[src/rtl/io_bus_pkg.sv]
// Shared constants and types for the board IO bus front end:
// register offsets, access FSM states and requester ids.
package io_bus_pkg;

  localparam logic [4:0] OFF_HEX  = 5'h00;
  localparam logic [4:0] OFF_LEDR = 5'h04;
  localparam logic [4:0] OFF_LEDG = 5'h08;
  localparam logic [4:0] OFF_KEYS = 5'h10;
  localparam logic [4:0] OFF_SW   = 5'h14;

  typedef enum logic [1:0] {
    IDLE,
    ACCESS,
    RESP
  } state_t;

  typedef enum logic {
    REQ_CPU = 1'b0,
    REQ_DBG = 1'b1
  } req_id_t;

endpackage

[src/rtl/io_bus_controller_if.sv]
// Requester, response and IO-block signals of the IO bus front end.
// master = requesters + IO block model, slave = the controller.
interface io_bus_controller_if #(
  parameter int DATA_BIT_WIDTH = 32,
  parameter int ADDR_BIT_WIDTH = 32
) ();

  logic                      cpu_req;
  logic                      cpu_we;
  logic [ADDR_BIT_WIDTH-1:0] cpu_addr;
  logic [DATA_BIT_WIDTH-1:0] cpu_wdata;
  logic                      cpu_ack;

  logic                      dbg_req;
  logic                      dbg_we;
  logic [ADDR_BIT_WIDTH-1:0] dbg_addr;
  logic [DATA_BIT_WIDTH-1:0] dbg_wdata;
  logic                      dbg_ack;

  logic                      rsp_err;
  logic [DATA_BIT_WIDTH-1:0] rsp_rdata;

  logic                      is_hex;
  logic                      is_ledr;
  logic                      is_ledg;
  logic                      is_switches;
  logic [DATA_BIT_WIDTH-1:0] io_data_in;
  logic [DATA_BIT_WIDTH-1:0] io_out;

  modport master (
    output cpu_req, cpu_we, cpu_addr, cpu_wdata,
    output dbg_req, dbg_we, dbg_addr, dbg_wdata,
    output io_out,
    input  cpu_ack, dbg_ack, rsp_err, rsp_rdata,
    input  is_hex, is_ledr, is_ledg, is_switches, io_data_in
  );

  modport slave (
    input  cpu_req, cpu_we, cpu_addr, cpu_wdata,
    input  dbg_req, dbg_we, dbg_addr, dbg_wdata,
    input  io_out,
    output cpu_ack, dbg_ack, rsp_err, rsp_rdata,
    output is_hex, is_ledr, is_ledg, is_switches, io_data_in
  );

endinterface

[src/rtl/io_rr_arbiter.sv]
// Two-requester round-robin arbiter (CPU / debug).
// On a tie the requester that did not win last time is granted.
module io_rr_arbiter
  import io_bus_pkg::*;
(
  input  logic [1:0] req,
  input  req_id_t    lastGrant,
  output req_id_t    grant
);

  // lone requester wins; a tie alternates away from the last winner
  always_comb begin
    grant = REQ_CPU;
    unique case (1'b1)
      (req == 2'b11): grant = (lastGrant == REQ_CPU) ? REQ_DBG : REQ_CPU;
      (req == 2'b10): grant = REQ_DBG;
      default:        grant = REQ_CPU;
    endcase
  end

endmodule

[src/rtl/io_bus_controller.sv]
// Memory-mapped front end for the board IO block (HEX/LEDR/LEDG/keys/switches).
// Optional KEY_EDGE_LATCH_EN: sticky key-press register cleared by a KEYS read.
module io_bus_controller
  import io_bus_pkg::*;
#(
  parameter int DATA_BIT_WIDTH = 32,
  parameter int ADDR_BIT_WIDTH = 32,
  parameter logic [ADDR_BIT_WIDTH-1:0] IO_BASE = 32'hF0000000
) (
  input logic                clk,
  input logic                reset,
  io_bus_controller_if.slave bus
);

  state_t  state, stateNext;
  req_id_t lastGrant, grant;

  logic                      latWe;
  logic [ADDR_BIT_WIDTH-1:0] latAddr;
  logic [DATA_BIT_WIDTH-1:0] latWdata;
  logic [DATA_BIT_WIDTH-1:0] shadowHex;
  logic [9:0]                shadowLedr;
  logic [7:0]                shadowLedg;
  logic                      rspErr;
  logic [DATA_BIT_WIDTH-1:0] rspRdata;

  logic                      accErr;
  logic [DATA_BIT_WIDTH-1:0] accRdata;
  logic                      hexStb, ledrStb, ledgStb, swSel;
  logic [3:0]                keysVal;
  logic                      anyReq, baseHit, inResp;
  logic                      hitHex, hitLedr, hitLedg, hitKeys, hitSw;
  logic                      unusedBits;

  assign anyReq  = bus.cpu_req | bus.dbg_req;
  assign baseHit = (latAddr[ADDR_BIT_WIDTH-1:5] == IO_BASE[ADDR_BIT_WIDTH-1:5])
                 && (latAddr[1:0] == 2'b00);
  assign hitHex  = baseHit && (latAddr[4:0] == OFF_HEX);
  assign hitLedr = baseHit && (latAddr[4:0] == OFF_LEDR);
  assign hitLedg = baseHit && (latAddr[4:0] == OFF_LEDG);
  assign hitKeys = baseHit && (latAddr[4:0] == OFF_KEYS);
  assign hitSw   = baseHit && (latAddr[4:0] == OFF_SW);
  assign inResp  = (state == RESP) && !reset;
  assign unusedBits = ^bus.io_out[DATA_BIT_WIDTH-1:10];

  io_rr_arbiter u_arb (
    .req       ({bus.dbg_req, bus.cpu_req}),
    .lastGrant (lastGrant),
    .grant     (grant)
  );

  // state register
  always_ff @(posedge clk) begin
    if (reset) state <= IDLE;
    else       state <= stateNext;
  end

  // IDLE -> ACCESS -> RESP -> IDLE, one cycle each after a grant
  always_comb begin
    stateNext = state;
    unique case (state)
      IDLE:    if (anyReq) stateNext = ACCESS;
      ACCESS:  stateNext = RESP;
      RESP:    stateNext = IDLE;
      default: stateNext = IDLE;
    endcase
  end

  // address decode and read mux for the access cycle
  always_comb begin
    hexStb   = 1'b0;
    ledrStb  = 1'b0;
    ledgStb  = 1'b0;
    swSel    = 1'b0;
    accErr   = 1'b0;
    accRdata = '0;
    if (state == ACCESS) begin
      if (latWe) begin
        unique case (1'b1)
          hitHex:  hexStb  = 1'b1;
          hitLedr: ledrStb = 1'b1;
          hitLedg: ledgStb = 1'b1;
          default: accErr  = 1'b1;
        endcase
      end else begin
        unique case (1'b1)
          hitSw: begin
            swSel    = 1'b1;
            accRdata = DATA_BIT_WIDTH'(bus.io_out[9:0]);
          end
          hitKeys: accRdata = DATA_BIT_WIDTH'(keysVal);
          hitHex:  accRdata = shadowHex;
          hitLedr: accRdata = DATA_BIT_WIDTH'(shadowLedr);
          hitLedg: accRdata = DATA_BIT_WIDTH'(shadowLedg);
          default: accErr   = 1'b1;
        endcase
      end
    end
  end

  // grant latch, shadow registers and response capture
  always_ff @(posedge clk) begin
    if (reset) begin
      lastGrant  <= REQ_DBG;
      latWe      <= 1'b0;
      latAddr    <= '0;
      latWdata   <= '0;
      shadowHex  <= '0;
      shadowLedr <= '0;
      shadowLedg <= '0;
      rspErr     <= 1'b0;
      rspRdata   <= '0;
    end else begin
      if (state == IDLE && anyReq) begin
        lastGrant <= grant;
        latWe     <= (grant == REQ_CPU) ? bus.cpu_we    : bus.dbg_we;
        latAddr   <= (grant == REQ_CPU) ? bus.cpu_addr  : bus.dbg_addr;
        latWdata  <= (grant == REQ_CPU) ? bus.cpu_wdata : bus.dbg_wdata;
      end
      if (hexStb)  shadowHex  <= latWdata;
      if (ledrStb) shadowLedr <= latWdata[9:0];
      if (ledgStb) shadowLedg <= latWdata[7:0];
      if (state == ACCESS) begin
        rspErr   <= accErr;
        rspRdata <= accRdata;
      end
    end
  end

`ifdef KEY_EDGE_LATCH_EN
  logic [3:0] keyPrev, keySticky, keyPress;
  logic       keyClr;

  assign keyPress = (state == IDLE) ? (keyPrev & ~bus.io_out[3:0]) : 4'b0;
  assign keyClr   = (state == ACCESS) && !latWe && hitKeys;
  assign keysVal  = keySticky;

  // keys are active-low: a 1->0 step seen in IDLE is a press
  always_ff @(posedge clk) begin
    if (reset) begin
      keyPrev   <= 4'b0;
      keySticky <= 4'b0;
    end else begin
      if (state == IDLE) keyPrev <= bus.io_out[3:0];
      keySticky <= (keyClr ? 4'b0 : keySticky) | keyPress;
    end
  end
`else
  assign keysVal = bus.io_out[3:0];
`endif

  assign bus.is_hex      = hexStb  && !reset;
  assign bus.is_ledr     = ledrStb && !reset;
  assign bus.is_ledg     = ledgStb && !reset;
  assign bus.is_switches = swSel   && !reset;
  assign bus.io_data_in  = (state == ACCESS && !reset) ? latWdata : '0;
  assign bus.cpu_ack     = inResp && (lastGrant == REQ_CPU);
  assign bus.dbg_ack     = inResp && (lastGrant == REQ_DBG);
  assign bus.rsp_err     = inResp && rspErr;
  assign bus.rsp_rdata   = inResp ? rspRdata : '0;

endmodule

[src/flat_wrapper.sv]
// flat-port wrapper written by rule: the top's interface ports become plain ports
module io_bus_controller_flat import io_bus_pkg::*;
#(
  parameter int DATA_BIT_WIDTH = 32,
  parameter int ADDR_BIT_WIDTH = 32,
  parameter logic [ADDR_BIT_WIDTH-1:0] IO_BASE = 32'hF0000000
)
  (clk, reset, bus_cpu_req, bus_cpu_we, bus_cpu_addr, bus_cpu_wdata, bus_dbg_req, bus_dbg_we, bus_dbg_addr, bus_dbg_wdata, bus_io_out, bus_cpu_ack, bus_dbg_ack, bus_rsp_err, bus_rsp_rdata, bus_is_hex, bus_is_ledr, bus_is_ledg, bus_is_switches, bus_io_data_in);
  io_bus_controller_if #(.DATA_BIT_WIDTH(DATA_BIT_WIDTH), .ADDR_BIT_WIDTH(ADDR_BIT_WIDTH)) bus_i ();
  input logic clk;
  input logic reset;
  input wire logic [$bits(bus_i.cpu_req)-1:0] bus_cpu_req;
  input wire logic [$bits(bus_i.cpu_we)-1:0] bus_cpu_we;
  input wire logic [$bits(bus_i.cpu_addr)-1:0] bus_cpu_addr;
  input wire logic [$bits(bus_i.cpu_wdata)-1:0] bus_cpu_wdata;
  input wire logic [$bits(bus_i.dbg_req)-1:0] bus_dbg_req;
  input wire logic [$bits(bus_i.dbg_we)-1:0] bus_dbg_we;
  input wire logic [$bits(bus_i.dbg_addr)-1:0] bus_dbg_addr;
  input wire logic [$bits(bus_i.dbg_wdata)-1:0] bus_dbg_wdata;
  input wire logic [$bits(bus_i.io_out)-1:0] bus_io_out;
  output wire logic [$bits(bus_i.cpu_ack)-1:0] bus_cpu_ack;
  output wire logic [$bits(bus_i.dbg_ack)-1:0] bus_dbg_ack;
  output wire logic [$bits(bus_i.rsp_err)-1:0] bus_rsp_err;
  output wire logic [$bits(bus_i.rsp_rdata)-1:0] bus_rsp_rdata;
  output wire logic [$bits(bus_i.is_hex)-1:0] bus_is_hex;
  output wire logic [$bits(bus_i.is_ledr)-1:0] bus_is_ledr;
  output wire logic [$bits(bus_i.is_ledg)-1:0] bus_is_ledg;
  output wire logic [$bits(bus_i.is_switches)-1:0] bus_is_switches;
  output wire logic [$bits(bus_i.io_data_in)-1:0] bus_io_data_in;
  assign bus_i.cpu_req = bus_cpu_req;
  assign bus_i.cpu_we = bus_cpu_we;
  assign bus_i.cpu_addr = bus_cpu_addr;
  assign bus_i.cpu_wdata = bus_cpu_wdata;
  assign bus_i.dbg_req = bus_dbg_req;
  assign bus_i.dbg_we = bus_dbg_we;
  assign bus_i.dbg_addr = bus_dbg_addr;
  assign bus_i.dbg_wdata = bus_dbg_wdata;
  assign bus_i.io_out = bus_io_out;
  assign bus_cpu_ack = bus_i.cpu_ack;
  assign bus_dbg_ack = bus_i.dbg_ack;
  assign bus_rsp_err = bus_i.rsp_err;
  assign bus_rsp_rdata = bus_i.rsp_rdata;
  assign bus_is_hex = bus_i.is_hex;
  assign bus_is_ledr = bus_i.is_ledr;
  assign bus_is_ledg = bus_i.is_ledg;
  assign bus_is_switches = bus_i.is_switches;
  assign bus_io_data_in = bus_i.io_data_in;
  io_bus_controller #(.DATA_BIT_WIDTH(DATA_BIT_WIDTH), .ADDR_BIT_WIDTH(ADDR_BIT_WIDTH), .IO_BASE(IO_BASE)) u_core (.clk(clk), .reset(reset), .bus(bus_i));
endmodule
[config.mk]
export PLATFORM = asap7
export DESIGN_NAME = io_bus_controller_flat
export DESIGN_NICKNAME = d
export VERILOG_FILES = /design/src/rtl/io_bus_pkg.sv /design/src/rtl/io_bus_controller_if.sv /design/src/rtl/io_rr_arbiter.sv /design/src/rtl/io_bus_controller.sv /design/src/flat_wrapper.sv
export SDC_FILE = /design/constraint.sdc
export NUM_CORES = 1
export LEC_CHECK = 0
export BUFFER_PORTS_ARGS = -buffer_cell BUFx2_ASAP7_75t_R
export CAP_MARGIN = 15
export CORE_MARGIN = 2
export CORE_UTILIZATION = 30
export CORNER = BC
export DETAILED_ROUTE_END_ITERATION = 10
export PLACE_DENSITY_LB_ADDON = 0.12
export SYNTH_ARGS = -nofsm -noshare
export SYNTH_HDL_FRONTEND = slang
export SYNTH_HIERARCHICAL = 1
export SYNTH_MINIMUM_KEEP_SIZE = 0
export SYNTH_SLANG_ARGS = --single-unit
export TNS_END_PERCENT = 100
[constraint.sdc]
# times in ps, capacitances in fF
create_clock -name clk -period 200 [get_ports clk]
set_input_delay 30 -clock clk [delete_from_list [all_inputs] [get_ports clk]]
set_output_delay 30 -clock clk [all_outputs]
set_load 5 [all_outputs]
After elaboration in Yosys (flattened, before gate mapping). Index checks and enable logic that the tools add are counted.

Flip-flop bits (word level): 151. Logic and storage cells: 70. Input bits: 166. Output and inout bits: 71.

Bitwise operators: 2. Equality and inequality tests: 10. Mux-type cells: 26. Reductions and logical operators: 22.

Operators by type and width (number): $mux 32 (5); $pmux 32 s5 (1); $eq 27x27->1 const B (1); $mux 1 (17); $logic_and 1x1->1 (16); $eq 5x5->1 const B (2); $eq 2x2->1 const B (3); $eq 5x3->1 const B (1); $eq 5x4->1 const B (1); $logic_not 5->1 (1); $reduce_or 5->1 (1); $logic_not 2->1 (2); $pmux 2 s2 (1); $reduce_or 3->1 (1); $eq 2x1->1 const B (1); $mux 2 (1); $ne 2x1->1 const B (1); $pmux 1 s2 (1); $logic_not 1->1 (1); $not 1->1 (1); $or 1x1->1 (1).

Logic depth before layout (Yosys ltp). Gate-level depths: netlist of run 1.

Depth in word-level cells: 7. Depth in mapped cells: 8. Gate-level depth less buffers: 6.

Hierarchy. The synthesis of run 1 kept the hierarchy.

By module, submodules not included: io_bus_controller (instances 1, area an instance 113.082 um2, sequential area each 44.032 um2, cells an instance 858); io_rr_arbiter (instances 1, area an instance 0.175 um2, sequential area each 0.000 um2, cells an instance 2).

Least setup slack after synthesis of run 1. Ideal clock, no wire load.

Path type: reg-to-output. Start: register u_core.latAddr[14]. End: output bus_is_ledr. Data required time: 170.0 ps. Cell stages (with the launch flop): 8. Slack: -22.1 ps. Data arrival time: 192.1 ps. Path buffers: 1. Cell sequence: DFFHQNx1 AND4x1 AND4x1 AND5x1 BUFx2 AND3x1 NAND2x1 INVx1.

Word-level cells in the longest chain between the ends: 7.

RTL lines: from (decl) (line io_bus_controller.sv:19) `logic [ADDR_BIT_WIDTH-1:0] latAddr;`; from (signal assigned) (line io_bus_controller.sv:117) `latAddr <= (grant == REQ_CPU) ? bus.cpu_addr : bus.dbg_addr;`; $eq 27x27->1 (line io_bus_controller.sv:36) `assign baseHit = (latAddr[ADDR_BIT_WIDTH-1:5] == IO_BASE[ADDR_BIT_WIDTH-1:5])`; $logic_and 1x1->1 (line io_bus_controller.sv:37) `&& (latAddr[1:0] == 2'b00);`; $logic_and 1x1->1 (line io_bus_controller.sv:39) `assign hitLedr = baseHit && (latAddr[4:0] == OFF_LEDR);`; $mux 1 (line io_bus_controller.sv:79) `unique case (1'b1)`; $mux 1 (line io_bus_controller.sv:78) `if (latWe) begin`; $mux 1 (line io_bus_controller.sv:77) `if (state == ACCESS) begin`; $logic_and 1x1->1 (line io_bus_controller.sv:153) `assign bus.is_ledr = ledrStb && !reset;`; to (decl) (line flat_wrapper.sv:26) `output wire logic [$bits(bus_i.is_ledr)-1:0] bus_is_ledr;`.

Every way passes these cells.

Final worst setup path of run 1.
Start: register u_core.latAddr[1]. End: output bus_is_ledr.

Word-level cells in the longest chain between the ends: 7. Elaborated cells on any way between the ends: 8. Classes of those cells: eq/ne: 1; mux: 3; reduce/logical: 4.

RTL lines (line): branches (longest 2 deep; another with $eq 5x3->1); $logic_and 1x1->1 * (io_bus_controller.sv:39); $mux 1 * (io_bus_controller.sv:79); $mux 1 * (io_bus_controller.sv:78); $mux 1 * (io_bus_controller.sv:77); $logic_and 1x1->1 * (io_bus_controller.sv:153).

Every way passes the cells marked *.

==> run metrics, run 1 <==
Adder-Cell Fraction of Synth Area 0%; crit path max fanout 4; share of layout cells above drive strength 1 60.5%; Starting Density 30.6%; CTS tree built; global-route wire length before repair 5140 um; vias in the first global route 8,985; clock root buffer BUFx4; register area share after synthesis 38.9%; I/O Buffers 214; CP endpoint kind primary output; Final Slew Violations 0; nets 1,456; IO Pins 237; CTS sink cnt 151; placed cell area 136 um2; Die ar. 549 um2; num rows 71; largest family of logic cells by synthesized area compound AO/OA/AOI/OAI gates; synthesis warning total 34; status finished, violations left; Yosys cell types 27; Mapped Nets 1,026; total number of H-tree levels 4; clk_skew 4.65 ps; violated checks setup timing; Final min period 273 ps; # Max-Cap Violations 0; Setup violations, final 153; syn_area_per_cell 0.132 um2; Max-Slew Margin vs Limit 51.4%; worst hold path type in2reg; WS Path Type reg2out; Worst EP arrival 243 ps; xor/xnor share of the synthesized area 0%; most frequent cells in the layout BUFx2 (282), DFFHQNx1 (151), OA211x2 (118); GR Overflow Total 0; number of buffers created by CTS 17; drt drc 0; post-DP HPWL 2410 um; PD cells 18,700 nW/um2; highest clock rate 3.66 GHz; final worst-path cycle share 136%; largest net degree at the start of global routing 56; die span in y 23.4 um; grt peak-use layer M2; clock latency on the worst-skew pair 64 ps; final hold violation count 0; post-synthesis simple-gate area fraction 23.3%; RePlAce Congestion 0.541; FF+latch count, synth 151; Pre-antenna DRT Iters 4; Least-Margin Pin Slew 155 ps; Data required, critical path 170 ps; Longest Clk Path Bufs 2; Cells after Synth 860; Vias/cell 6.43; leak pwr 118 nW; Die Width 23.4 um; final worst slack -73.0 ps; overall routed net length 3420 um; hold_ws 6.11 ps; GRT M2 Usage 16.6%; M3 Use GR 13.9%; Ant. Diodes 0; post-synthesis compound-gate area fraction 28.6%; Placeable Area 371 um2; critical path launch point type register; setup TNS -5697 ps; M4 Use GR 3.18%; area grow syn2layout 49.6%; unrepaired setup endpoints after global routing yes; GRT Total Usage 7.40%; peak supply drop 7970 uV; Detail Route Antenna Nets 0; Routed wire per std cell 2.37 um; Post-Syn Area 113 um2; commonest non-fill, non-tap cell in the layout BUFx2; clk slew on worst S/H paths 15 ps; Final Cell Area 169 um2; DR vias 9,272; Iter 0 DRT Violations 181
## path summary, 6_finish.rpt
kind / from / endpoint / slack [ps] / cells past startpoint
max: u_core/latAddr[1]$_SDFFE_PP0P_ / bus_is_ledr / -73 / 7
max reg2reg: u_core/latAddr[1]$_SDFFE_PP0P_ / u_core/shadowHex[4]$_SDFFE_PP0P_ / -43 / 9
min: bus_dbg_wdata[17] / u_core/latWdata[17]$_SDFFE_PP0P_ / 6 / 5
min reg2reg: u_core/latWdata[26]$_SDFFE_PP0P_ / u_core/latWdata[26]$_SDFFE_PP0P_ / 40 / 1
## synthesized netlist by cell type, drive strengths merged
| cell type | count | area, um2 |
|---|---|---|
| NAND2 | 120 | 10.5 |
| AOI21 | 1 | 0.117 |
| AO222 | 8 | 1.40 |
| AO21 | 11 | 0.962 |
| AND5 | 2 | 0.233 |
| NAND3 | 3 | 0.744 |
| OA211 | 118 | 13.8 |
| OAI21 | 11 | 1.28 |
| OA21 | 1 | 0.102 |
| AND3 | 9 | 0.802 |
| OAI22 | 23 | 3.35 |
| OR2 | 12 | 1.05 |
| NOR2 | 54 | 4.72 |
| INV | 109 | 4.78 |
| BUF | 71 | 5.67 |
| OR3 | 3 | 0.262 |
| DFFHQN | 151 | 44.0 |
| AOI211 | 65 | 11.4 |
| AND4 | 21 | 2.25 |
| AND2 | 67 | 5.86 |
## per-stage QoR
stage / utilization (%) / instances / setup WS, ps / power, mW
final: 45.7 / 1442 / -73.0 / 3.17
after global routing: 45.7 / 1442 / -84.0 / 3.26
after CTS: 45.0 / 1436 / -75.2 / 3.18
after detailed placement: 36.7 / 1227 / -22.2 / 1.86
after global placement: 36.7 / 1227 / -19.8 / 1.86
after floorplan: - / 860 / -11.1 / 1.67
## cell type report
| type | instances | area (um2) |
|---|---|---|
| Clock buffer | 25 | 5.16 |
| Clock inverter | 4 | 0.321 |
| Fill cell | 1862 | 201 |
| Inverter | 109 | 4.87 |
| Multi-Input combinational cell | 531 | 64.6 |
| Sequential cell | 151 | 44.0 |
| Tap cell | 142 | 4.14 |
| Timing Repair Buffer | 480 | 46.3 |
## report_power, final
part           leakage, nW  switching (mW)  total (mW)  internal, mW
logic                 88.4           0.344       0.720         0.376
registers             24.6          0.0427        1.27          1.23
clock network         5.16           0.447        1.18         0.734
total                  118           0.834        3.17          2.34
## critical path, stage by stage (launching register included)
cell and delay [ps]:
DFFHQNx1 45, AND3x1 24, AND4x1 28, AND5x2 30, AND3x1 21, NAND2x1 8
INVx2 7, BUFx6f 13
## state kept, by name (all words and copies together), names as in the netlist
name / count
u_core/shadowHex: 32
u_core/shadowLedg: 8
u_core/latAddr: 32
u_core/rspRdata: 32
u_core/lastGrant: 1
u_core/rspErr: 1
u_core/latWe: 1
u_core/latWdata: 32
u_core/state: 2
u_core/shadowLedr: 10
## repair_timing
item | CTS | global route
gates cloned | 20 | 1
hold buffers | 135 | 0
pin swaps | 72 | 51
endpoints found under the setup margin | 153 | 182
hold endpoints to repair | 69 | 0
setup buffers | 25 | 11
gates resized for setup | 333 | 48
## logic make-up (layout without fill, tap and decap cells)
kind of cell,count (synthesis),after routing
buffers and inverters,180,618
AO/OA/AOI/OAI,238,238
AND/OR/NAND/NOR,291,293
flip-flops,151,151
## metal layers
metal	wire (um)	vias to the layer above
M1	-	3799
M2	1460	4954
M3	1530	389
M4	256	130
M5	163	0
M6	0	0
M7	0	-
No activity file was read; power rests on OpenSTA's default activity.
==> run 2: changes to the inputs <==
==> constraint.sdc (replaced) <==
# times in ps, capacitances in fF
create_clock -name clk -period 261 [get_ports clk]
set_input_delay 39.15 -clock clk [delete_from_list [all_inputs] [get_ports clk]]
set_output_delay 39.15 -clock clk [all_outputs]
set_load 5 [all_outputs]
==> run 2 against run 1 <==
The flow still finishes with violations (setup timing). Die area unchanged. Cell count decreased by 14%. Core utilization decreased by 7.7 points. Via count decreased by 11%. Sequential cell count unchanged.
==> run metrics, run 2 (same netlist as run 1, synthesis figures left out) <==
Core Util, Final 38.0% (was 45.7%); IO Pins 237 (unchanged); Hold Path Cell Cnt 4 (was 5); WS Path Type reg2out (unchanged); placed cell area 131 um2 (was 136 um2); final worst slack -20.8 ps (was -73.0 ps); Placeable Area 371 um2 (unchanged); Final Cell Area 141 um2 (was 169 um2); Data required, critical path 222 ps (was 170 ps); flop-to-flop setup slack 16 ps (was -43 ps); leak pwr 86.0 nW (was 118 nW); pre-CTS setup slack 21.1 ps (was -22.2 ps); worst hold path type in2reg (unchanged); Die ar. 549 um2 (unchanged); clock latency on the worst-skew pair 63 ps (was 64 ps); num rows 71 (unchanged); critical path launch point type register (unchanged); M2 wire length 1330 um (was 1460 um); RePlAce Congestion 0.523 (was 0.541); total power 2.43 mW (was 3.17 mW); crit path max fanout 3 (was 4); Setup violations, final 4 (was 153); number of buffers created by CTS 17 (unchanged); Ant. Diodes 0 (unchanged); # Max-Cap Violations 0 (unchanged); Final Slew Violations 0 (unchanged); Detail Route Antenna Nets 0 (unchanged); Least-Margin Pin Slew 180 ps (was 155 ps); CTS tree built (unchanged); hold_ws 4.00 ps (was 6.11 ps); CP endpoint kind primary output (unchanged); largest net degree at the start of global routing 80 (was 56); overall routed net length 3070 um (was 3420 um); worst flop-to-flop path endpoint u_core/rspRdata[25]$_SDFFE_PP0P_ (was u_core/shadowHex[4]$_SDFFE_PP0P_); total number of H-tree levels 4 (unchanged); die span in y 23.4 um (unchanged); highest clock rate 3.55 GHz; placed cells 1,177 (was 1,227); worst r2r path cells 8 (was 9); Vias/cell 6.67 (was 6.43); post-DP HPWL 2360 um (was 2410 um); Finished Layout Cells 1,236 (was 1,442); routed wl M3 1300 um (was 1530 um); M3 Use GR 11.6% (was 13.9%); clk_skew 4.39 ps (was 4.65 ps); Final min period 282 ps; peak supply drop 5850 uV (was 7970 uV); Min-Delay Endpoint u_core/latAddr[11]$_SDFFE_PP0P_ (was u_core/latWdata[17]$_SDFFE_PP0P_); Starting Density 30.6% (unchanged); Die Width 23.4 um (unchanged); CTS sink cnt 151 (unchanged); I/O Buffers 214 (unchanged); area grow syn2layout 24.3% (was 49.6%); final worst-path cycle share 108%; vias in the first global route 7,777 (was 8,985); Max-Slew Margin vs Limit 43.7% (was 51.4%); DR vias 8,243 (was 9,272); drt drc 0 (unchanged); violated checks setup timing (unchanged); Pre-antenna DRT Iters 4 (unchanged); nets 1,248 (was 1,456); GRT Total Usage 6.66% (was 7.40%); Hold Startpoint bus_cpu_addr[11] (was bus_dbg_wdata[17]); Iter 0 DRT Violations 204 (was 181); commonest non-fill, non-tap cell in the layout BUFx2 (unchanged); M4 WL 263 um (was 256 um); status finished, violations left (unchanged); unrepaired setup endpoints after global routing yes (unchanged); GR Overflow Total 0 (unchanged); Routed wire per std cell 2.48 um (was 2.37 um); grt peak-use layer M2 (unchanged); clk slew on worst S/H paths 14 ps (was 15 ps); PD cells 17,300 nW/um2 (was 18,700 nW/um2); Longest Clk Path Bufs 2 (unchanged); clock root buffer BUFx4 (unchanged); M4 Use GR 3.26% (was 3.18%); worst flop-to-flop path startpoint u_core/latAddr[0]$_SDFFE_PP0P_ (was u_core/latAddr[1]$_SDFFE_PP0P_); final hold violation count 0 (unchanged); Worst EP arrival 243 ps (about the same); setup TNS -67.3 ps (was -5697 ps); share of layout cells above drive strength 1 48.4% (was 60.5%); GRT M2 Usage 15.3% (was 16.6%); global-route wire length before repair 4620 um (was 5140 um); most frequent cells in the layout BUFx2 (206), DFFHQNx1 (151), NAND2x1 (119) (was BUFx2 (282), DFFHQNx1 (151), OA211x2 (118))
[run 2: cell count changes in the layout (fill, tap and decap cells not counted), moves of 7 or more]
cell	previous run	this run
BUFx12f	7	0
NAND2x2	17	1
BUFx3	76	53
BUFx2	282	206
NAND2x1	103	119
NOR2x2	33	0
AND2x2	33	66
AND2x4	34	1
BUFx6f	113	15
NOR2x1	21	54
[run 2: how the worst max path moves through the flow]
stage,end,start,cells past startpoint
finish,bus_is_ledr,u_core/latAddr[12]$_SDFFE_PP0P_,7
global route,bus_is_ledr,u_core/latAddr[0]$_SDFFE_PP0P_,7
CTS,bus_is_ledr,u_core/latAddr[6]$_SDFFE_PP0P_,7
detailed placement,u_core/rspRdata[22]$_SDFFE_PP0P_,u_core/latAddr[25]$_SDFFE_PP0P_,7
global placement,u_core/rspRdata[23]$_SDFFE_PP0P_,u_core/latAddr[25]$_SDFFE_PP0P_,7
floorplan,bus_is_ledr,u_core/latAddr[14]$_SDFFE_PP0P_,7
[run 2: critical path, stage by stage, from the launching register on]
cell	delay, ps
DFFHQNx1	40
AND4x1	29
AND4x1	28
AND5x2	27
AND3x1	21
NAND2x1	7
INVx1	8
BUFx3	17
[run 2: layout make-up]
type | instances | area [um2]
Clock buffer | 26 | 6.12
Fill cell | 1870 | 230
Clock inverter | 5 | 0.423
Timing Repair Buffer | 274 | 21.9
Multi-Input combinational cell | 529 | 59.3
Inverter | 109 | 4.83
Tap cell | 142 | 4.14
Sequential cell | 151 | 44.0
[run 2: repair_timing]
item                                    CTS  global route
gates cloned                              0             1
pin swaps                                 8             5
gates resized for setup                  14            12
endpoints found under the setup margin   55            36
hold buffers                              0             0
setup buffers                            24             3
[run 2: report_power, final]
| group | internal (mW) | leakage (nW) | switching, mW |
|---|---|---|---|
| combinational | 0.189 | 55.2 | 0.221 |
| clock | 0.683 | 6.30 | 0.364 |
| sequential | 0.938 | 24.6 | 0.0325 |
| total | 1.81 | 86.0 | 0.618 |
[run 2: layer usage]
layer,vias up,part of all wire (%)
M7,-,0
M6,0,0
M5,0,5.8
M4,141,8.6
M3,373,42
M2,4346,43
M1,3383,-
